## config.mk

```make
export PLATFORM = asap7
export DESIGN_NAME = instr_fetch_queue
export DESIGN_NICKNAME = d
export VERILOG_FILES = /design/src/rtl/cpu_pkg.sv /design/src/rtl/ifq_fifo.sv /design/src/rtl/instr_fetch_queue.sv
export SDC_FILE = /design/constraint.sdc
export NUM_CORES = 1
export LEC_CHECK = 0
export BUFFER_PORTS_ARGS = -buffer_cell BUFx3_ASAP7_75t_R
export CAP_MARGIN = 5
export CORE_ASPECT_RATIO = 0.9
export CORE_MARGIN = 1
export CORE_UTILIZATION = 25
export CORNER = TC
export DETAILED_ROUTE_END_ITERATION = 10
export GPL_TIMING_DRIVEN = 0
export MAX_ROUTING_LAYER = M5
export PLACE_DENSITY = 0.45
export SYNTH_ARGS = -nofsm -noshare
export SYNTH_HDL_FRONTEND = slang
export SYNTH_SLANG_ARGS = --single-unit
```

## constraint.sdc

```tcl
# times in ps, capacitances in fF
create_clock -name clk -period 780 [get_ports clk]
set_input_delay 117 -clock clk [delete_from_list [all_inputs] [get_ports clk]]
set_output_delay 117 -clock clk [all_outputs]
set_load 2 [all_outputs]
```

## src/rtl/cpu_pkg.sv

```systemverilog
// Shared types for the fetch front end: PC/instruction words,
// the buffered fetch entry and the fetch FSM state encoding.
package cpu_pkg;

   localparam int IFQ_ADDR_W = 7;
   localparam int PC_STEP    = 4;

   typedef logic [IFQ_ADDR_W-1:0] pc_t;
   typedef logic [31:0]           instr_t;

   typedef struct packed {
      instr_t instr;
      pc_t    pc_inc;
   } ifq_entry_t;

   typedef enum logic [1:0] {
      IDLE,
      REQ,
      WAIT,
      DRAIN
   } fetch_state_e;

endpackage

```

## src/rtl/ifq_fifo.sv

```systemverilog
// Circular buffer of fetched words with push/pop/clear.
// Clear wins over push and pop in the same cycle.
module ifq_fifo
   import cpu_pkg::*;
#(
   parameter int DEPTH = 4,
   localparam int PTR_W = $clog2(DEPTH),
   localparam int CNT_W = PTR_W + 1
) (
   input  logic             clk,
   input  logic             reset,
   input  logic             push,
   input  ifq_entry_t       wdata,
   input  logic             pop,
   input  logic             clear,
   output ifq_entry_t       rdata,
   output logic [CNT_W-1:0] count,
   output logic             full,
   output logic             empty
);

   ifq_entry_t       mem [DEPTH];
   logic [PTR_W-1:0] wr_ptr;
   logic [PTR_W-1:0] rd_ptr;
   logic             do_push;
   logic             do_pop;

   assign empty   = (count == '0);
   assign full    = (count == CNT_W'(DEPTH));
   assign do_pop  = pop & ~empty;
   // a full buffer still accepts a push when a pop frees the slot
   assign do_push = push & (~full | do_pop);
   assign rdata   = mem[rd_ptr];

   always_ff @(posedge clk or negedge reset) begin
      if (!reset) begin
         wr_ptr <= '0;
         rd_ptr <= '0;
         count  <= '0;
      end else if (clear) begin
         wr_ptr <= '0;
         rd_ptr <= '0;
         count  <= '0;
      end else begin
         if (do_push)
            wr_ptr <= wr_ptr + 1'b1;
         if (do_pop)
            rd_ptr <= rd_ptr + 1'b1;
         count <= count + CNT_W'(do_push) - CNT_W'(do_pop);
      end
   end

   always_ff @(posedge clk) begin
      if (do_push & ~clear)
         mem[wr_ptr] <= wdata;
   end

endmodule

```

## src/rtl/instr_fetch_queue.sv

```systemverilog
// Fetch front end: owns fetch PC, talks req/gnt/rvalid to imem, buffers words.
// Optional IFQ_BYPASS_EN forwards a returning word straight to decode.
module instr_fetch_queue
   import cpu_pkg::*;
#(
   parameter int                ADDR_W   = IFQ_ADDR_W,
   parameter int                DEPTH    = 4,
   parameter logic [ADDR_W-1:0] RESET_PC = '0
) (
   input  logic              clk,
   input  logic              reset,
   output logic              imem_req,
   output logic [ADDR_W-1:0] imem_addr,
   input  logic              imem_gnt,
   input  logic              imem_rvalid,
   input  logic [31:0]       imem_rdata,
   input  logic              redirect_valid,
   input  logic [ADDR_W-1:0] redirect_pc,
   output logic              if_valid,
   output logic [31:0]       if_instr,
   output logic [ADDR_W-1:0] if_pc_inc,
   input  logic              if_ready
);

   localparam int CNT_W = $clog2(DEPTH) + 1;

   fetch_state_e      state;
   fetch_state_e      state_nxt;
   logic [ADDR_W-1:0] fetch_pc;
   logic [CNT_W-1:0]  count;
   logic [CNT_W:0]    in_use;
   logic              full;
   logic              empty;
   logic              outstanding;
   logic              granted;
   logic              accept;
   logic              owed;
   logic              byp;
   logic              push;
   logic              pop;
   ifq_entry_t        head;
   ifq_entry_t        wentry;

   assign outstanding = (state == WAIT) | (state == DRAIN);
   assign in_use      = {1'b0, count} + (CNT_W+1)'(outstanding);
   assign imem_req    = (state == REQ) & (in_use < (CNT_W+1)'(DEPTH));
   assign imem_addr   = fetch_pc;
   assign granted     = imem_req & imem_gnt;
   assign accept      = (state == WAIT) & imem_rvalid;
   // a response is still owed after this cycle
   assign owed        = (outstanding & ~imem_rvalid) | granted;

`ifdef IFQ_BYPASS_EN
   assign byp = empty & accept & ~redirect_valid;
`else
   assign byp = 1'b0;
`endif

   assign push = accept & ~redirect_valid & ~(byp & if_ready)
               & (~full | pop);
   assign pop  = ~empty & if_ready & ~redirect_valid;

   // fetch_pc already points past the granted word
   assign wentry.instr  = imem_rdata;
   assign wentry.pc_inc = pc_t'(fetch_pc);

   ifq_fifo #(
      .DEPTH (DEPTH)
   ) u_fifo (
      .clk   (clk),
      .reset (reset),
      .push  (push),
      .wdata (wentry),
      .pop   (pop),
      .clear (redirect_valid),
      .rdata (head),
      .count (count),
      .full  (full),
      .empty (empty)
   );

   always_comb begin
      if_valid  = ~empty;
      if_instr  = empty ? '0 : head.instr;
      if_pc_inc = empty ? '0 : ADDR_W'(head.pc_inc);
      if (byp) begin
         if_valid  = 1'b1;
         if_instr  = imem_rdata;
         if_pc_inc = fetch_pc;
      end
   end

   always_comb begin
      state_nxt = state;
      unique case (state)
         IDLE:    state_nxt = REQ;
         REQ:     if (granted) state_nxt = WAIT;
         WAIT:    if (imem_rvalid) state_nxt = REQ;
         DRAIN:   if (imem_rvalid) state_nxt = REQ;
         default: state_nxt = IDLE;
      endcase
      if (redirect_valid)
         state_nxt = owed ? DRAIN : REQ;
   end

   always_ff @(posedge clk or negedge reset) begin
      if (!reset) begin
         state    <= IDLE;
         fetch_pc <= RESET_PC;
      end else begin
         state <= state_nxt;
         if (redirect_valid)
            fetch_pc <= redirect_pc & ~ADDR_W'(3);
         else if (granted)
            fetch_pc <= fetch_pc + ADDR_W'(PC_STEP);
      end
   end

endmodule

```

## asap7_excerpts/config.mk

```make
# From asap7/config.mk (excerpt)
# A value set with ?= is a default, which the design's own settings replace.
export DONT_USE_CELLS          = *x1p*_ASAP7* *xp*_ASAP7*
export DONT_USE_CELLS          += SDF* ICG*
export IO_PLACER_H             ?= M4
export IO_PLACER_V             ?= M5
export MIN_ROUTING_LAYER       ?= M2
export MIN_CLK_ROUTING_LAYER   ?= M4
export MAX_ROUTING_LAYER       ?= M7
```

## asap7_excerpts/tech.lef

```lef
# From asap7/lef/asap7_tech_1x_201209.lef (excerpt)
LAYER M2
  TYPE ROUTING ;
  DIRECTION HORIZONTAL ;
  WIDTH 0.018 ;
  PITCH 0.045 0.036 ;
END M2
LAYER M3
  TYPE ROUTING ;
  DIRECTION VERTICAL ;
  PITCH 0.036 ;
  WIDTH 0.018 ;
END M3
LAYER M4
  TYPE ROUTING ;
  DIRECTION HORIZONTAL ;
  PITCH 0.048 ;
  WIDTH 0.024 ;
END M4
LAYER M5
  TYPE ROUTING ;
  DIRECTION VERTICAL ;
  PITCH 0.048 ;
  WIDTH 0.024 ;
END M5
LAYER M6
  TYPE ROUTING ;
  DIRECTION HORIZONTAL ;
  PITCH 0.064 ;
  WIDTH 0.032 ;
END M6
LAYER M7
  TYPE ROUTING ;
  DIRECTION VERTICAL ;
  PITCH 0.064 ;
  WIDTH 0.032 ;
  TYPE ROUTING ;
  DIRECTION VERTICAL ;
END M7
# From asap7/lef/asap7sc7p5t_28_R_1x_220121a.lef (excerpt)
SITE asap7sc7p5t
  CLASS CORE ;
  SIZE 0.054 BY 0.270 ;
END asap7sc7p5t
```

## asap7_excerpts/setRC.tcl

```tcl
# From asap7/setRC.tcl (excerpt)
# Resistance in kohm and capacitance in fF, per um of wire. Final timing uses extracted values instead.
set_layer_rc -layer M2 -resistance 4.62311E-02 -capacitance 1.84542E-01
set_layer_rc -layer M3 -resistance 3.63251E-02 -capacitance 1.53955E-01
set_layer_rc -layer M4 -resistance 2.03083E-02 -capacitance 1.89434E-01
set_layer_rc -layer M5 -resistance 1.93005E-02 -capacitance 1.71593E-01
set_layer_rc -layer M6 -resistance 1.18619E-02 -capacitance 1.76146E-01
set_layer_rc -layer M7 -resistance 1.25311E-02 -capacitance 1.47030E-01
set_wire_rc -signal -resistance 3.23151E-02 -capacitance 1.73323E-01
set_wire_rc -clock -resistance 5.13971E-02 -capacitance 1.44549E-01
```

## asap7_excerpts/cells.lib

```liberty
/* Parts of the Liberty data used for synthesis and timing (excerpt, values as in the source).
   Cells: for some kinds of gate, the type with the most instances after synthesis of run 1. Some
   cells of the worst setup path after synthesis of run 1 are included. Delay tables are given for
   some arcs of that path, cut to the rows and columns near its slews and loads. Where several
   tables fit an arc's edges, the slowest sets its delay; tables that set no delay on this path are
   left out. The other tables are samples, cut to their first index points. All files have the units
   and conditions of the first. Other cells, attributes and tables are omitted. */
/* asap7/lib/NLDM/asap7sc7p5t_AO_RVT_TT_nldm_211120.lib.gz */
library (asap7sc7p5t_AO_RVT_TT_nldm_211120) {
  delay_model : table_lookup;
  capacitive_load_unit (1,ff);
  leakage_power_unit : "1pW";
  time_unit : "1ps";
  voltage_unit : "1V";
  nom_temperature : 25;
  nom_voltage : 0.7;
  operating_conditions (PVT_0P7V_25C) {
    process : 1;
    temperature : 25;
    voltage : 0.7;
  }
  cell (AO21x2_ASAP7_75t_R) {
    area : 0.10206;
    leakage_power () {
      value : 173.034;
    }
    pin (Y) {
      direction : output;
      function : "(A1 * A2) + (B)";
    }
    pin (A1) {
      direction : input;
      capacitance : 0.556339;
      rise_capacitance : 0.556339;
      fall_capacitance : 0.548766;
    }
    pin (A2) {
      direction : input;
      capacitance : 0.5718;
      rise_capacitance : 0.5718;
      fall_capacitance : 0.571398;
    }
    pin (B) {
      direction : input;
      capacitance : 0.572446;
      rise_capacitance : 0.565206;
      fall_capacitance : 0.572446;
    }
  }
}
/* asap7/lib/NLDM/asap7sc7p5t_INVBUF_RVT_TT_nldm_220122.lib.gz */
library (asap7sc7p5t_INVBUF_RVT_TT_nldm_211120) {
  lu_table_template (delay_template_7x7_x1) {
    variable_1 : input_net_transition;
    variable_2 : total_output_net_capacitance;
  }
  cell (BUFx6f_ASAP7_75t_R) {
    area : 0.1458;
    pin (Y) {
      direction : output;
      function : "A";
      timing () {
        related_pin : "A";
        timing_sense : positive_unate;
        timing_type : combinational;
        cell_fall (delay_template_7x7_x1) {
          index_1 ("5, 10, 20");
          index_2 ("2.88, 5.76, 11.52");
          values ( \
            "15.8558, 18.1043, 21.8641", \
            "17.6858, 19.9362, 23.7036", \
            "21.2604, 23.4789, 27.2467" \
          );
        }
      }
    }
    pin (A) {
      direction : input;
      capacitance : 1.20287;
      rise_capacitance : 1.20169;
      fall_capacitance : 1.20287;
    }
  }
  cell (INVx1_ASAP7_75t_R) {
    area : 0.04374;
    leakage_power () {
      value : 51.1588;
    }
    pin (Y) {
      direction : output;
      function : "!A";
    }
    pin (A) {
      direction : input;
      capacitance : 0.619928;
      rise_capacitance : 0.619928;
      fall_capacitance : 0.619647;
    }
  }
  cell (INVx5_ASAP7_75t_R) {
    area : 0.10206;
    pin (Y) {
      direction : output;
      function : "!A";
      timing () {
        related_pin : "A";
        timing_sense : negative_unate;
        timing_type : combinational;
        cell_rise (delay_template_7x7_x1) {
          index_1 ("10, 20, 40");
          index_2 ("2.88, 5.76, 11.52");
          values ( \
            "7.86283, 10.3003, 14.9342", \
            "10.396, 13.6322, 18.6898", \
            "13.8627, 18.4145, 25.2708" \
          );
        }
      }
    }
    pin (A) {
      direction : input;
      capacitance : 2.90749;
      rise_capacitance : 2.90695;
      fall_capacitance : 2.90749;
    }
  }
}
/* asap7/lib/NLDM/asap7sc7p5t_OA_RVT_TT_nldm_211120.lib.gz */
library (asap7sc7p5t_OA_RVT_TT_nldm_211120) {
  lu_table_template (delay_template_7x7_x1) {
    variable_1 : input_net_transition;
    variable_2 : total_output_net_capacitance;
  }
  cell (OAI21x1_ASAP7_75t_R) {
    area : 0.11664;
    pin (Y) {
      direction : output;
      function : "(!A1 * !A2) + (!B)";
      timing () {
        related_pin : "B";
        timing_sense : negative_unate;
        timing_type : combinational;
        when : "(!A1 * A2)";
        cell_fall (delay_template_7x7_x1) {
          index_1 ("10, 20");
          index_2 ("1.44, 2.88");
          values ( \
            "11.8825, 16.1018", \
            "15.0063, 19.373" \
          );
        }
      }
    }
    pin (A1) {
      direction : input;
      capacitance : 1.1124;
      rise_capacitance : 1.1124;
      fall_capacitance : 1.09705;
    }
    pin (A2) {
      direction : input;
      capacitance : 0.952497;
      rise_capacitance : 0.952497;
      fall_capacitance : 0.952422;
    }
    pin (B) {
      direction : input;
      capacitance : 1.25069;
      rise_capacitance : 1.24855;
      fall_capacitance : 1.25069;
    }
  }
}
/* asap7/lib/NLDM/asap7sc7p5t_SEQ_RVT_TT_nldm_220123.lib */
library (asap7sc7p5t_SEQ_RVT_TT_nldm_220123) {
  power_lut_template (passive_power_template_7x1) {
    variable_1 : input_transition_time;
  }
  cell (DFFHQNx1_ASAP7_75t_R) {
    area : 0.2916;
    leakage_power () {
      value : 229.737;
    }
    pin (QN) {
      direction : output;
      function : "IQN";
    }
    pin (CLK) {
      direction : input;
      capacitance : 0.474736;
      rise_capacitance : 0.474467;
      fall_capacitance : 0.474736;
      internal_power () {
        when : "(!D * !QN)";
        fall_power (passive_power_template_7x1) {
          index_1 ("5, 10");
          values ( \
            "0.573837, 0.570405" \
          );
        }
      }
    }
    pin (D) {
      direction : input;
      capacitance : 0.558822;
      rise_capacitance : 0.558822;
      fall_capacitance : 0.555706;
    }
    ff (IQN,IQNN) {
      clocked_on : "CLK";
      next_state : "!D";
    }
  }
}
/* asap7/lib/NLDM/asap7sc7p5t_SIMPLE_RVT_TT_nldm_211120.lib.gz */
library (asap7sc7p5t_SIMPLE_RVT_TT_nldm_211120) {
  lu_table_template (delay_template_7x7_x1) {
    variable_1 : input_net_transition;
    variable_2 : total_output_net_capacitance;
  }
  cell (AND4x1_ASAP7_75t_R) {
    area : 0.10206;
    leakage_power () {
      value : 92.1278;
    }
    pin (Y) {
      direction : output;
      function : "(A * B * C * D)";
    }
    pin (A) {
      direction : input;
      capacitance : 0.59462;
      rise_capacitance : 0.593463;
      fall_capacitance : 0.59462;
    }
    pin (B) {
      direction : input;
      capacitance : 0.552521;
      rise_capacitance : 0.552521;
      fall_capacitance : 0.541169;
    }
    pin (C) {
      direction : input;
      capacitance : 0.549304;
      rise_capacitance : 0.549304;
      fall_capacitance : 0.53609;
    }
    pin (D) {
      direction : input;
      capacitance : 0.567779;
      rise_capacitance : 0.567779;
      fall_capacitance : 0.554802;
    }
  }
  cell (AND4x2_ASAP7_75t_R) {
    area : 0.11664;
    pin (Y) {
      direction : output;
      function : "(A * B * C * D)";
      timing () {
        related_pin : "C";
        timing_sense : positive_unate;
        timing_type : combinational;
        cell_rise (delay_template_7x7_x1) {
          index_1 ("5, 10");
          index_2 ("1.44, 2.88");
          values ( \
            "35.3745, 40.118", \
            "36.4583, 41.1861" \
          );
        }
      }
    }
    pin (A) {
      direction : input;
      capacitance : 0.594102;
      rise_capacitance : 0.593134;
      fall_capacitance : 0.594102;
    }
    pin (B) {
      direction : input;
      capacitance : 0.551155;
      rise_capacitance : 0.551155;
      fall_capacitance : 0.540222;
    }
    pin (C) {
      direction : input;
      capacitance : 0.548683;
      rise_capacitance : 0.548683;
      fall_capacitance : 0.536434;
    }
    pin (D) {
      direction : input;
      capacitance : 0.565816;
      rise_capacitance : 0.565816;
      fall_capacitance : 0.553128;
    }
  }
  cell (FAx1_ASAP7_75t_R) {
    area : 0.20412;
    pin (CON) {
      direction : output;
      function : "(!A * !B) + (!A * !CI) + (!B * !CI)";
      timing () {
        related_pin : "CI";
        timing_sense : negative_unate;
        timing_type : combinational;
        when : "(!A * B)";
        cell_rise (delay_template_7x7_x1) {
          index_1 ("10, 20");
          index_2 ("0.72, 1.44");
          values ( \
            "20.0723, 25.8776", \
            "23.0903, 28.9828" \
          );
        }
      }
    }
    pin (SN) {
      direction : output;
      function : "(A * B * !CI) + (A * !B * CI) + (!A * B * CI) + (!A * !B * !CI)";
    }
    pin (A) {
      direction : input;
      capacitance : 1.82696;
      rise_capacitance : 1.82329;
      fall_capacitance : 1.82696;
    }
    pin (B) {
      direction : input;
      capacitance : 1.99671;
      rise_capacitance : 1.99586;
      fall_capacitance : 1.99671;
    }
    pin (CI) {
      direction : input;
      capacitance : 1.49446;
      rise_capacitance : 1.4923;
      fall_capacitance : 1.49446;
    }
  }
  cell (XOR2x2_ASAP7_75t_R) {
    area : 0.16038;
    pin (Y) {
      direction : output;
      function : "(A * !B) + (!A * B)";
      timing () {
        related_pin : "B";
        timing_sense : negative_unate;
        timing_type : combinational;
        when : "A";
        cell_fall (delay_template_7x7_x1) {
          index_1 ("20, 40, 80");
          index_2 ("1.44, 2.88");
          values ( \
            "29.9044, 32.8951", \
            "33.2331, 36.2239", \
            "37.781, 40.801" \
          );
        }
      }
    }
    pin (A) {
      direction : input;
      capacitance : 0.920837;
      rise_capacitance : 0.839147;
      fall_capacitance : 0.920837;
    }
    pin (B) {
      direction : input;
      capacitance : 0.972031;
      rise_capacitance : 0.972031;
      fall_capacitance : 0.964337;
    }
  }
}
```

# [After elaboration in Yosys (flattened, before gate mapping)]
# Memories as Yosys holds them, arrays and structs flattened.
# Cells that the tools add are included.
[totals] rom_bits=0 ff_bits=16 in_bits=45 output_inout_bits=48 wordCells=61 n_memories=1 mem_bits_rw=156 latchBits=0
[memory_table] name="u_fifo.mem" words=4 width=39 rd=1 rd_ports_with_merged_regs=0 wr=1 line="ifq_fifo.sv:22" rtl="ifq_entry_t mem [DEPTH];"
[classes] order_cmp=1 div_mod_pow=0 multipliers=0 bitwise_logic=19 add_sub_neg=6 reduce_logical=7 n_eq_ne=6 muxes=16 shift=0
[ops] operator="32-bit two-way mux" n=1
[ops] operator="7-bit two-way mux" n=3
[ops] operator="2-bit two-way mux" n=8
[ops] operator="1-bit bitwise AND" n=11
[ops] operator="7-bit by 3-bit adder with 7-bit output, second input constant" n=1
[ops] operator="2-bit case mux with 3 select lines" n=1
[ops] operator="2-bit nonzero test" n=3
[ops] operator="2-bit by 1-bit adder with 2-bit output, second input constant" n=2
[ops] operator="3-bit by 1-bit adder with 4-bit output" n=1
[ops] operator="2-bit equality test, second input constant" n=2
[ops] operator="4-bit by 3-bit less-than comparator with 1-bit output, second input constant" n=1
[ops] operator="1-bit NOT" n=4
[ops] operator="1-bit OR" n=4
[ops] operator="3-bit by 1-bit adder with 3-bit output" n=1
[ops] operator="3-bit equality test, second input constant" n=1
[ops] operator="3-bit logical NOT" n=1
[ops] operator="3-bit two-way mux" n=1
[ops] operator="3-bit by 1-bit inequality test with 1-bit output, second input constant" n=1
[ops] operator="3-bit inequality test, second input constant" n=1
[ops] operator="3-bit by 1-bit subtractor with 3-bit output" n=1
[ops] operator="2-bit by 1-bit equality test with 1-bit output, second input constant" n=1
[ops] operator="2-bit logical NOT" n=1
[ops] operator="1-bit two-way mux" n=2
[ops] operator="2-bit AND reduction" n=1
[ops] operator="2-bit OR reduction" n=1

# [Longest topological paths before layout]
# Gate-level depths: netlist of run 1.
[depth] word_depth=10 depth_mapped=11 ltp_nobuf=7

# [Cells and area by module]
# A second synthesis of run 1 with hierarchy kept.
[hier_totals] hier_cells=1063 hier_area_um2=126.117
[by_module_without_submodules] module="ifq_fifo" area_each_um2=115.882 cells_per_inst=969 instances=1 seq_area_each_um2=48.143
[by_module_without_submodules] module="instr_fetch_queue" area_each_um2=10.235 cells_per_inst=94 instances=1 seq_area_each_um2=2.654

# [Worst setup path before layout of run 1]
# Ideal clock, no wire load.
[synth_path] path_kind="input to register" startpoint="input redirect_valid" endpoint="register u_fifo.count[2]" setup_time_ps=18.8 cell_stages=11 required_time_ps=761.2 path_slack_ps=396.7 n_path_buf=4 arrival_ps=364.5 path_cell_list="BUFx6f INVx5 AND4x2 BUFx12f BUFx12f BUFx6f OAI21x1 FAx1 XOR2x2 XNOR2x2 AND2x2"
[synth_between] elab_chain_len=8 elab_cells_between_ends=11 classes_between="2 x add/sub; 1 x mux; 8 x bitwise"
[synth_rtl] element="start, declared" line="instr_fetch_queue.sv:17" rtl="input logic redirect_valid,"
[synth_rtl] element="1-bit NOT" line="instr_fetch_queue.sv:59, instr_fetch_queue.sv:61"
[synth_rtl] element="1-bit bitwise AND" line="instr_fetch_queue.sv:61" rtl="assign pop = ~empty & if_ready & ~redirect_valid;"
[synth_rtl] element="1-bit OR or 1-bit bitwise AND (tied branches)" line="instr_fetch_queue.sv:60, ifq_fifo.sv:30"
[synth_rtl] element="1-bit bitwise AND or 1-bit OR (tied branches)" line="instr_fetch_queue.sv:60, ifq_fifo.sv:32"
[synth_rtl] element="1-bit bitwise AND" line="ifq_fifo.sv:32" rtl="assign do_push = push & (~full | do_pop);"
[synth_rtl] element="3-bit by 1-bit adder with 3-bit output" line="ifq_fifo.sv:49" rtl="count <= count + CNT_W'(do_push) - CNT_W'(do_pop);"
[synth_rtl] element="3-bit by 1-bit subtractor with 3-bit output" line="ifq_fifo.sv:49"
[synth_rtl] element="3-bit two-way mux (*)" line="ifq_fifo.sv:40" rtl="end else if (clear) begin"
[synth_rtl] element="end signal, assigned" line="ifq_fifo.sv:49"
[synth_rtl] element="end, declared" line="ifq_fifo.sv:17" rtl="output logic [CNT_W-1:0] count,"
# Every way passes the cells marked *; elsewhere a longest branch is shown, timed or not.
# A chain may end at the register's enable or synchronous reset.

# [Worst setup path after layout of run 1]
[layout_path] startpoint="register u_fifo.rd_ptr[0]" endpoint="output if_instr[5]"
[layout_between] elab_chain_len=2
[layout_rtl] element="start, declared" line="ifq_fifo.sv:24" rtl="logic [PTR_W-1:0] rd_ptr;"
[layout_rtl] element="start signal, assigned" line="ifq_fifo.sv:48" rtl="rd_ptr <= rd_ptr + 1'b1;"
[layout_rtl] element="memory read 4 x 39 bit"
[layout_rtl] element="32-bit two-way mux" line="instr_fetch_queue.sv:84" rtl="if_instr = empty ? '0 : head.instr;"
[layout_rtl] element="end, declared" line="instr_fetch_queue.sv:20" rtl="output logic [31:0] if_instr,"
# No other way between the ends.

# [Use of the excerpt's cells after synthesis of run 1]
[synth_cell_usage] cell="AND4x1" n=149 total_area_um2=15.207
[synth_cell_usage] cell="INVx1" n=149 total_area_um2=6.517
[synth_cell_usage] cell="DFFHQNx1" n=148 total_area_um2=43.157
[synth_cell_usage] cell="AO21x2" n=119 total_area_um2=12.145
[synth_cell_usage] cell="BUFx6f" n=16 total_area_um2=2.333
[synth_cell_usage] cell="OAI21x1" n=3 total_area_um2=0.350
[synth_cell_usage] cell="FAx1" n=1 total_area_um2=0.204
[synth_cell_usage] cell="XOR2x2" n=1 total_area_um2=0.160
[synth_cell_usage] cell="AND4x2" n=1 total_area_um2=0.117
[synth_cell_usage] cell="INVx5" n=1 total_area_um2=0.102
[synth_cell_usage] cell="types not in the excerpt (26)" n=377 total_area_um2=42.282
[synth_cell_usage] cell="all cells" n=965 total_area_um2=122.574

# [Worst setup path after synthesis of run 1, arc by arc]
# Ideal clock, no wire load.
[synth_launch] path_kind="input to register" input_arrival_ps=117.0
[synth_path_arcs] cell="BUFx6f" arc="A to Y" edges="fall to fall" input_transition_ps=0.0 load_fF=7.67 cell_delay_ps=17.5 t_out_ps=134.5
[synth_path_arcs] cell="INVx5" arc="A to Y" edges="fall to rise" input_transition_ps=13.4 load_fF=3.35 cell_delay_ps=9.2 t_out_ps=143.7
[synth_path_arcs] cell="AND4x2" arc="C to Y" edges="rise to rise" input_transition_ps=10.0 load_fF=2.34 cell_delay_ps=39.4 t_out_ps=183.1
[synth_path_arcs] cell="BUFx12f" arc="A to Y" edges="rise to rise" input_transition_ps=21.0 load_fF=15.23 cell_delay_ps=24.5 t_out_ps=207.6
[synth_path_arcs] cell="BUFx12f" arc="A to Y" edges="rise to rise" input_transition_ps=17.1 load_fF=7.98 cell_delay_ps=20.3 t_out_ps=227.8
[synth_path_arcs] cell="BUFx6f" arc="A to Y" edges="rise to rise" input_transition_ps=11.3 load_fF=7.46 cell_delay_ps=20.5 t_out_ps=248.3
[synth_path_arcs] cell="OAI21x1" arc="B to Y" edges="rise to fall" input_transition_ps=15.2 load_fF=1.49 cell_delay_ps=13.7 t_out_ps=262.0
[synth_path_arcs] cell="FAx1" arc="CI to CON" edges="fall to rise" input_transition_ps=17.5 load_fF=0.97 cell_delay_ps=24.4 t_out_ps=286.4
[synth_path_arcs] cell="XOR2x2" arc="B to Y" edges="rise to fall" input_transition_ps=39.2 load_fF=0.84 cell_delay_ps=31.8 t_out_ps=318.2
[synth_path_arcs] cell="XNOR2x2" arc="B to Y" edges="fall to rise" input_transition_ps=10.4 load_fF=0.53 cell_delay_ps=27.8 t_out_ps=346.0
[synth_path_arcs] cell="AND2x2" arc="B to Y" edges="rise to rise" input_transition_ps=8.9 load_fF=0.56 cell_delay_ps=18.5 t_out_ps=364.5
[synth_path_end] arrival_ps=364.5 required_time_ps=761.2 path_slack_ps=396.7

==> summary.txt, run 1 <==
Yosys
  – #FFs+latches synth: 162
  – Syn avg cell area: 0.1270 µm²
  – Post-synth top area cell: DFFHQNx1
  – Simple-gate share of the synthesized area: 21.26%
  – Yosys top cell area share: 35.21%
  – Ranking of synthesized cells by area: DFFHQNx1, AND4x1, AO21x2
  – Netlist Area Pre-Place: 122.6 µm²
  – Xor and xnor area share after synthesis: 1.178%
  – Post-synthesis compound-gate area fraction: 24.29%
  – Cell count after synthesis: 965
  – Synth cell types: 36
  – Post-synthesis adder-cell area fraction: 0.1665%
  – Sequential area share after synthesis: 39.54%
  – Yosys warnings: 1
  – Dominant combinational cell family by area after synthesis: compound AO/OA/AOI/OAI gates

Final layout
  – Final #Nets: 1130
  – Final core occ: 29.55%
  – Share of cells above drive strength 1: 44.03%
  – Antenna Cells: 0
  – Seq. cell area: 48.46 µm²
  – Syn-to-layout area delta: 16.67%
  – Fill count: 2304
  – Final instance area: 143.0 µm²
  – Multi-input gate area: 57.47 µm²

Global route
  – Overflow after GRT: 0
  – Largest net degree at the start of global routing: 17
  – First-pass GRT wire length: 5146 µm
  – Vias in the first global route: 8372
  – Tot GR Track Use: 9.528%

Setup path
  – WS Path Type: reg2out
  – Worst EP required: 663 ps
  – Critical-path maximum fanout: 10
  – Reg2reg end: u_fifo.count[2]
  – R2R cell count: 10
  – Crit path DAT: 351 ps
  – CP endpoint: if_instr[5]
  – CP max stage delay: 53 ps
  – CP Launch Type: flop
  – Worst R2R Setup Slack: 437 ps
  – Crit path from: u_fifo.rd_ptr[0]
  – CP dominant cell by count: BUFx2
  – CP Cell Sequence: BUFx2 -> BUFx2 -> BUFx2 -> NAND2x1 -> OA211x2 -> OA21x2 -> BUFx3
  – Reg2reg start: state[1]
  – Worst path slowest cell: DFFASRHQNx1
  – Crit. End Element: output pin

STA
  – Max_slew headroom: 73.65%
  – Final Critical Period: 468.3 ps
  – Worst Skew: 8.524 ps
  – Fmax: 2.136 GHz
  – Final hold vios: 0
  – Max Slew Vio Count: 0
  – Worst hold slack: 34.76 ps
  – Actual slew at the worst max-slew pin: 84.31 ps
  – Total negative slack: 0 ps
  – Tcrit/Tclk final: 60.03%
  – # setup viols final: 0
  – RSZ-0062 raised after global routing: false

Pwr
  – Pwr Total: 1013 µW
  – Leakage: 0.1498 µW
  – Max VDD drop: 1.820 mV
  – Pwr per Cell Area: 7086 nW/µm²

Clock network
  – Post_cts resized: 0
  – Clk pin slew, worst setup/hold paths: 15 ps
  – Root Driver: BUFx8
  – Clock latency on the worst-skew pair: 81 ps
  – CTS H-tree depth: 4
  – Clock tree buffer depth: 2
  – CTS hold repair buffers: 0
  – Number of CTS-inserted buffers: 17
  – Sink Count: 162
  – # Post-CTS Setup Buffers: 0
  – TritonCTS clock tree: built

Detailed routing
  – DR vias: 9031
  – TritonRoute pass-1 iters: 4
  – Via-to-Cell Ratio: 7.219
  – DRC Markers: 0
  – Total wire length: 3520 µm
  – Number of DRC markers in iteration 0: 183
  – Post-DRT Antenna Nets: 0
  – Drt wl/cell: 2.814 µm

Floorplan
  – FP Rows: 77
  – I/O pin total: 93
  – Die Area: 583.0 µm²
  – Core ar.: 483.9 µm²
  – Die Wd: 25.34 µm
  – Initial cell density of the core: 25.33%
  – Die Y: 23.01 µm

Place
  – DP HPWL: 2478 µm
  – GP Congestion: 0.6090
  – IO Port Bufs: 84
  – Placement-stage cell area: 135.1 µm²

Run status
  – Status: complete, no violations

Job
  – Max cap viols: 0

Min path
  – Min-delay worst type: in2async
cells in the final DEF (no fill, tap or decap), drive strengths merged:
cell,instances
DFFHQN,148
TIEHI,14
OAI21,3
AO31,1
XNOR2,8
AND3,4
OR4,5
NOR2,3
TIELO,4
OR3,3
OA211,75
INV,160
DFFASRHQN,14
AOI21,29
NAND3,5
FA,1
NOR3,1
OA21,39
AND2,11
XOR2,1
AND4,150
OA22,1
NAND2,76
OR5,2
BUF,211
AO21,128
cell families after synthesis:
kind of cell	count (synthesis)
buffers and inverters	255
AO/OA/AOI/OAI	276
flip-flops	162
adder cells (fa/ha/maj)	1
other	2
XOR/XNOR	9
AND/OR/NAND/NOR	260
how the worst min path moves through the flow:
| stage | from | to | slack (ps) | cells after the start |
|---|---|---|---|---|
| after floorplan | u_fifo.mem[1][2] | u_fifo.mem[1][2] | 52 | 1 |
| after global placement | u_fifo.mem[1][37] | u_fifo.mem[1][37] | 53 | 1 |
| after detailed placement | u_fifo.mem[3][3] | u_fifo.mem[3][3] | 53 | 1 |
| after CTS | reset | imem_addr[2] | 33 | 1 |
| after global routing | reset | imem_addr[3] | 31 | 1 |
| final | reset | imem_addr[3] | 35 | 1 |
cell type report:
class | instances | share of cell area (%)
flip-flops and latches | 162 | 33.89
tie cells | 18 | 0.5506
clock buffers | 24 | 5.047
inverters | 152 | 4.710
repair buffers | 84 | 5.139
well taps | 154 | 3.140
plain buffers | 103 | 6.862
clock inverters | 8 | 0.4690
multi-input cells | 546 | 40.19
state kept, by name (all words and copies together), names as in the netlist:
name / cells
imem_addr: 5
state: 2
u_fifo.count: 3
u_fifo.mem: 148
u_fifo.wr_ptr: 2
u_fifo.rd_ptr: 2
critical path, delay by kind of cell (launching register included):
family / cells / cell delay [ps]
buffers and inverters: 4 / 131
AOI/OAI and AO/OA: 2 / 63
DFF: 1 / 53
and+or+nand+nor: 1 / 14
synth_stat cells:
cell type,count
BUFx12f,3
INVx2,2
TIELOx1,1
XNOR2x2,8
BUFx3,3
AOI21x1,29
OA211x2,75
AO21x2,119
DFFHQNx1,148
AND3x1,3
OR5x1,2
AND2x2,11
BUFx4f,12
DFFASRHQNx1,14
OAI21x1,3
FAx1,1
BUFx6f,16
NAND3x2,4
BUFx2,69
AND4x1,149
NOR2x1,3
AO21x1,9
AND3x2,1
OR4x1,5
NOR3x1,1
NAND3x1,1
XOR2x2,1
OA21x2,39
AO31x2,1
OR3x1,3
NAND2x1,76
INVx5,1
AND4x2,1
INVx1,149
OA22x2,1
TIEHIx1,1
power breakdown:
group	total, µW	internal (µW)	switching, µW
clock	318	202	115
combinational	360	183	177
sequential	335	309	26.6
total	1010	694	319
metal layers:
metal | up-vias | routed length, µm | share of wire (%) | global-route usage (%)
M1 | 3545 | - | - | -
M2 | 5014 | 1675 | 48 | 18.48
M3 | 387 | 1591 | 45 | 13.77
M4 | 85 | 189 | 5.4 | 2.133
M5 | 0 | 63 | 1.8 | 1.334
M6 | 0 | 0 | 0 | -
M7 | - | 0 | 0 | -
metrics by stage:
| step | instances | setup slack (ps) |
|---|---|---|
| global route | 1251 | 297.3 |
| global placement | 1219 | 381.3 |
| detailed placement | 1219 | 380.1 |
| floorplan | 981 | 396.7 |
| CTS | 1251 | 307.5 |
| finish | 1251 | 311.7 |
Power figures use the tool's default switching activity.
==> run 2: changes to the inputs <==
PLACE_DENSITY = 0.47   (was 0.45)
clock period = 380 ps   (was 780 ps; I/O delays follow)
==> summary.txt, run 2 (synthesized netlist as in run 1, its figures left out) <==
Run status
  – Status: complete, no violations

Clock network
  – TritonCTS clock tree: built
  – Clock tree buffer depth: 2 (unchanged)
  – Number of CTS-inserted buffers: 17 (unchanged)
  – CTS H-tree depth: 4 (unchanged)
  – Sink Count: 162 (unchanged)
  – Clk pin slew, worst setup/hold paths: 13 ps (-2 ps)
  – Root Driver: BUFx8
  – Clock latency on the worst-skew pair: 80 ps (about the same)

STA
  – Final setup margin: 12.13 ps (-299.6 ps)
  – Max_slew headroom: 78.36% (+4.7 points)
  – Max Slew Vio Count: 0 (unchanged)
  – Total negative slack: 0 ps (unchanged)
  – Fmax: 2.718 GHz
  – Worst Skew: 6.057 ps (-2.467 ps)
  – RSZ-0062 raised after global routing: false
  – Final Critical Period: 367.9 ps
  – Tcrit/Tclk final: 96.81%
  – # setup viols final: 0 (unchanged)
  – Actual slew at the worst max-slew pin: 69.24 ps (-15.07 ps)
  – Final hold vios: 0 (unchanged)

Floorplan
  – Initial cell density of the core: 25.33% (unchanged)
  – I/O pin total: 93 (unchanged)
  – Die Y: 23.01 µm (unchanged)
  – Core ar.: 483.9 µm² (unchanged)
  – Die Area: 583.0 µm² (unchanged)
  – Die Wd: 25.34 µm (unchanged)
  – FP Rows: 77 (unchanged)

Final layout
  – Syn-to-layout area delta: 17.91%
  – Final #Nets: 1136 (+0.53%)
  – Antenna Cells: 0 (unchanged)
  – Fill count: 2272 (-1.4%)
  – Share of cells above drive strength 1: 44.51% (+0.49 points)
  – Top reg by flops: u_fifo.mem
  – Final core occ: 29.87% (+0.32 points)
  – Max reg flops: 148 (unchanged)
  – Commonest non-fill, non-tap cell in the layout: AND4x1
  – Final instance area: 144.5 µm² (+1.1%)
  – Most frequent cells in the layout: AND4x1, INVx1, DFFHQNx1, AO21x2, BUFx3

Detailed routing
  – Number of DRC markers in iteration 0: 181 (-1.1%)
  – Total wire length: 3432 µm (-2.5%)
  – DRC Markers: 0 (unchanged)
  – TritonRoute pass-1 iters: 4 (unchanged)
  – DR vias: 9069 (+0.42%)
  – Drt wl/cell: 2.730 µm (-3.0%)
  – Post-DRT Antenna Nets: 0 (unchanged)
  – Via-to-Cell Ratio: 7.215 (about the same)

Place
  – Placement-stage cell area: 135.1 µm² (unchanged)
  – DP HPWL: 2445 µm (-1.3%)
  – IO Port Bufs: 84 (unchanged)
  – Pre-CTS setup slack: 40.28 ps (-339.9 ps)
  – GP Congestion: 0.5997 (-1.5%)

Job
  – Max cap viols: 0 (unchanged)

Global route
  – First-pass GRT wire length: 4985 µm (-3.1%)
  – Tot GR Track Use: 9.206% (-0.32 points)
  – Vias in the first global route: 8327 (-0.54%)
  – Overflow after GRT: 0 (unchanged)
  – Largest net degree at the start of global routing: 17 (unchanged)

Setup path
  – CP Cell Sequence: BUFx3 -> BUFx6f -> BUFx2 -> OA211x2 -> OA21x2 -> BUFx3
  – CP Launch Type: flop
  – Worst EP required: 323 ps (-340 ps)
  – Crit path max-delay family: buffers and inverters
  – Worst path slowest cell: DFFASRHQNx1
  – Critical-path maximum fanout: 10 (unchanged)
  – WS Path Type: reg2out
  – CP dominant cell by count: BUFx3
  – Buffers & Inverters on Critical Path: 4 (unchanged)
  – Crit path DAT: 311 ps (-40 ps)
  – Crit. End Element: output pin
  – CP max stage delay: 54 ps (about the same)

Pwr
  – Leakage: 0.1532 µW (+2.3%)
  – Max VDD drop: 3.962 mV (+120%)
  – Pwr per Cell Area: 14560 nW/µm² (+110%)

Min path
  – Min-delay worst type: in2reg
run 2: cell count changes in the layout (fill, tap and decap cells not counted), moves of 3 or more:
cell	before	now
BUFx2	70	58
BUFx3	87	95
BUFx6f	16	24
BUFx4f	13	17
INVx5	4	1
run 2: per-layer routing:
metal,vias to the layer above,wire [µm],track usage [%]
M1,3557,-,-
M2,5084,1639,18.28
M3,364,1533,13.02
M4,64,187,1.815
M5,0,71,1.451
M6,0,0,-
M7,-,0,-
run 2: through the flow:
stage,hold WS [ps],cells,power [µW]
final,4.933,1257,2105
after global routing,3.573,1257,2172
after CTS,2.912,1255,2116
after detailed placement,53.28,1219,1448
after global placement,53.02,1219,1448
after floorplan,35.84,981,1242
run 2: cell type report:
| cell class | count | area [µm²] | area share [%] |
|---|---|---|---|
| buffer | 103 | 10.66 | 7.374 |
| timing repair buffer | 90 | 7.815 | 5.407 |
| inverter | 152 | 6.751 | 4.671 |
| clock inverter | 4 | 0.2916 | 0.2018 |
| tie | 18 | 0.7873 | 0.5447 |
| tap | 154 | 4.491 | 3.107 |
| clock buffer | 28 | 7.669 | 5.306 |
| multi-input combinational | 546 | 57.61 | 39.86 |
| sequential | 162 | 48.46 | 33.53 |
run 2: what timing repair did:
action / CTS / global route
resized for setup: 30 / 9
pin swaps: 0 / 0
endpoints found under the hold margin: 17 / 0
hold buffers: 4 / 0
setup buffers: 0 / 2
setup endpoints to repair: 38 / 36
run 2: worst register-to-register path, stage by stage, from the launching register on:
cell and delay, ps:
DFFASRHQNx1 53, BUFx2 31, AND4x2 45, BUFx12f 24, BUFx12f 24, BUFx6f 24, OAI21x1 17, FAx1 26
XOR2x2 32, XNOR2x2 28, AND2x2 19
run 2: path summary, 6_finish.rpt:
kind / start / endpoint / slack (ps) / cells past startpoint
hold reg to reg: u_fifo.mem[3][5] / u_fifo.mem[3][5] / 53 / 1
setup / recovery: u_fifo.rd_ptr[0] / if_instr[15] / 12 / 6
max in group asynchronous: reset / u_fifo.wr_ptr[0] / 342 / 3
setup reg to reg: state[0] / u_fifo.count[2] / 38 / 10
min in group asynchronous: reset / imem_addr[2] / 12 / 3
hold / removal: imem_rvalid / state[1] / 5 / 3
run 2: report_power, final:
part	total [µW]	switching, µW	internal, µW
combinational	761	366	395
sequential	689	54.9	635
clock	655	226	429
total	2110	647	1460
==> run 3: changes to the inputs <==
ABC_AREA = 1   (was unset)
PLACE_DENSITY = 0.45   (was 0.47)
clock period = 450 ps   (was 380 ps; I/O delays follow)
==> summary.txt, run 3 <==
Setup path
  – CP dominant cell by count: BUFx3
  – Worst path slowest cell: DFFASRHQNx1
  – Critical-path maximum fanout: 10 (unchanged)
  – CP Cell Sequence: NAND2x1 -> NOR2x1 -> BUFx3 -> BUFx3 -> AOI21x1 -> BUFx3
  – Worst EP required: 383 ps (+59 ps)
  – CP max stage delay: 78 ps (+24 ps)
  – CP Launch Type: flop
  – Buffers & Inverters on Critical Path: 3 (-1)
  – Crit path DAT: 353 ps (+42 ps)
  – Crit path max-delay family: buffers and inverters
  – WS Path Type: reg2out
  – Crit. End Element: output pin

Run status
  – Status: complete, no violations

Clock network
  – # Post-CTS Setup Buffers: 0 (unchanged)
  – Number of CTS-inserted buffers: 17 (unchanged)
  – TritonCTS clock tree: built
  – Clock latency on the worst-skew pair: 82 ps (+2 ps)
  – CTS H-tree depth: 4 (unchanged)
  – Sink Count: 162 (unchanged)
  – Root Driver: BUFx8
  – Clk pin slew, worst setup/hold paths: 14 ps (about the same)
  – Clock tree buffer depth: 2 (unchanged)

Yosys
  – Post-synth top cells: AO21x1, NAND2x1, DFFHQNx1
  – Most common cell in the netlist: AO21x1
  – Yosys warnings: 1 (unchanged)
  – Netlist Area Pre-Place: 133.9 µm² (+9.2%)
  – #FFs+latches synth: 162 (unchanged)
  – Yosys top cell area share: 32.24% (-3.0 points)
  – Post-synth top area cell: DFFHQNx1
  – Synth cell types: 30 (-17%)
  – Ranking of synthesized cells by area: DFFHQNx1, AO21x1, NAND2x1
  – Cell count after synthesis: 1092 (+13%)
  – Asr flop ratio synth: 8.642% (unchanged)
  – Syn avg cell area: 0.1226 µm² (-3.5%)
  – Post-synth top flop: DFFHQNx1
  – Sequential area share after synthesis: 36.21% (-3.3 points)

Place
  – GP Congestion: 0.5892 (-1.8%)
  – Pre-CTS setup slack: 87.75 ps (+47.47 ps)
  – IO Port Bufs: 85 (+1.2%)
  – Placed insts: 1355 (+11%)
  – DP HPWL: 2622 µm (+7.2%)
  – Placement-stage cell area: 146.7 µm² (+8.6%)

STA
  – Total negative slack: 0 ps (unchanged)
  – Worst Skew: 7.812 ps (+1.755 ps)
  – Final setup margin: 29.21 ps (+17.09 ps)
  – Final hold vios: 0 (unchanged)
  – Final Critical Period: 420.8 ps
  – Max Slew Vio Count: 0 (unchanged)
  – # setup viols final: 0 (unchanged)
  – RSZ-0062 raised after global routing: false
  – Fmax: 2.377 GHz
  – Max_slew headroom: 70.82% (-7.5 points)
  – Actual slew at the worst max-slew pin: 93.38 ps (+24.14 ps)
  – Tcrit/Tclk final: 93.51%

Global route
  – Vias in the first global route: 8924 (+7.2%)
  – Largest net degree at the start of global routing: 17 (unchanged)
  – First-pass GRT wire length: 5364 µm (+7.6%)
  – Overflow after GRT: 0 (unchanged)
  – Tot GR Track Use: 9.085% (-0.12 points)

Floorplan
  – Initial cell density of the core: 25.13% (-0.20 points)
  – I/O pin total: 93 (unchanged)
  – Die Y: 23.95 µm (+4.1%)
  – Die Wd: 26.39 µm (+4.1%)
  – Core ar.: 532.6 µm² (+10%)
  – Die Area: 632.1 µm² (+8.4%)
  – FP Rows: 81 (+5.2%)

Pwr
  – NetSw: 561.0 µW (-13%)
  – Max VDD drop: 3.297 mV (-17%)
  – Reg power frac: 34.8% (+2.0 points)
  – Clock share of power: 29.2% (-1.9 points)
  – Pint: 1098 µW (-25%)
  – Pwr per Cell Area: 10790 nW/µm² (-26%)
  – Logic gate share of total power: 36.0% (about the same)
  – Switching share of power: 33.81% (+3.1 points)
  – Leakage: 0.1427 µW (-6.8%)

Detailed routing
  – Drt wl/cell: 2.627 µm (-3.8%)
  – DR vias: 9632 (+6.2%)
  – Uppermost layer routed: M5
  – M4 Wirelength: 208 µm (+11%)
  – Via-to-Cell Ratio: 6.934 (-3.9%)
  – TritonRoute pass-1 iters: 4 (unchanged)
  – Number of DRC markers in iteration 0: 131 (-28%)
  – DRC Markers: 0 (unchanged)
  – Detail Route M3 WL: 1666 µm (+8.7%)
  – M2 wire length: 1710 µm (+4.3%)
  – Post-DRT Antenna Nets: 0 (unchanged)
  – Total wire length: 3649 µm (+6.3%)

Final layout
  – Share of cells above drive strength 1: 19.40% (-25 points)
  – Max reg flops: 148 (unchanged)
  – Syn-to-layout area delta: 14.92%
  – Antenna Cells: 0 (unchanged)
  – Top reg by flops: u_fifo.mem
  – Non-filler instance count after layout: 1389 (+11%)
  – Final core occ: 28.88% (-0.99 points)
  – Most frequent cells in the layout: AO21x1, NAND2x1, DFFHQNx1, INVx1, BUFx3
  – Commonest non-fill, non-tap cell in the layout: AO21x1
  – Final #Nets: 1262 (+11%)
  – Final instance area: 153.8 µm² (+6.4%)

Min path
  – Min-delay worst type: in2reg

Job
  – Max cap viols: 0 (unchanged)
[run 3: cell count changes after synthesis, sizes merged, moves of 12 or more]
| cell | delta |
|---|---|
| NAND2 | +91 |
| AO21 | +100 |
| AOI21 | +12 |
| NAND3 | +69 |
| INV | -27 |
| OA211 | -75 |
| OA21 | -35 |
| NOR2 | +13 |
| OAI21 | +74 |
| OR3 | +74 |
| AND4 | -150 |
[run 3: timing repair]
item / in CTS / in global routing
resized for setup: 0 / 3
hold buffers: 2 / 2
endpoints found under the hold margin: 15 / 5
endpoints found under the setup margin: 0 / 20
[run 3: logic make-up (layout without fill, tap and decap cells)]
| kind of cell | count (synthesis) | in the layout | share of synthesized area, % |
|---|---|---|---|
| compound gates | 354 | 354 | 25.99 |
| simple gates | 346 | 346 | 27.07 |
| xor+xnor | 5 | 5 | 0.5991 |
| fa+ha+maj | 1 | 1 | 0.1525 |
| other cells | 2 | 18 | 0.06535 |
| flops | 162 | 162 | 36.21 |
| buf+inv | 222 | 341 | 9.923 |
[run 3: worst paths after layout]
check                                 start               end  slack [ps]  depth (start not counted)
max                         u_fifo.count[2]       if_instr[6]          29                          6
max reg2reg                 u_fifo.count[2]   u_fifo.count[2]         134                          8
min                          redirect_pc[4]      imem_addr[4]           5                          3
min in group asynchronous             reset      imem_addr[2]          15                          3
max in group asynchronous             reset  u_fifo.rd_ptr[1]         406                          3
min reg2reg                u_fifo.mem[1][4]  u_fifo.mem[1][4]          63                          3
[run 3: worst reg2reg max path, delay by kind of cell (launching register included)]
family / cells / stage delay (ps)
AO/OA/AOI/OAI: 1 / 21
adder cells (fa/ha/maj): 1 / 30
flip-flops: 1 / 78
AND/OR/NAND/NOR: 6 / 172
[run 3: metal layers]
metal  up-vias  track usage [%]
M1        3804                -
M2        5407            17.68
M3         353            13.15
M4          68            2.021
M5           0            1.251
M6           0                -
M7           -                -
[run 3: final cells by class]
| type | count | area (µm²) |
|---|---|---|
| fill | 2549 | 378.8 |
| multi-input combinational | 706 | 72.03 |
| sequential | 162 | 48.46 |
| buffer | 97 | 7.844 |
| timing repair buffer | 89 | 7.727 |
| clock buffer | 27 | 6.561 |
| inverter | 125 | 5.482 |
| tap | 162 | 4.724 |
| tie | 18 | 0.7873 |
| clock inverter | 3 | 0.2187 |
[run 3: through the flow]
step / power, µW / hold WS, ps
detailed placement: 1190 / 62.90
floorplan: 1045 / 46.34
finish: 1659 / 4.689
global placement: 1188 / 62.74
CTS: 1673 / 0.4860
global route: 1721 / 0.2085
[run 3: power by group through the flow]
stage	Combinational (µW)	Clock (µW)	Sequential, µW
2_1_floorplan	464	0	581
3_3_place_gp	599	0	589
3_5_place_dp	602	0	588
4_1_cts	605	491	577
5_1_grt	633	507	581
6_report	598	484	577
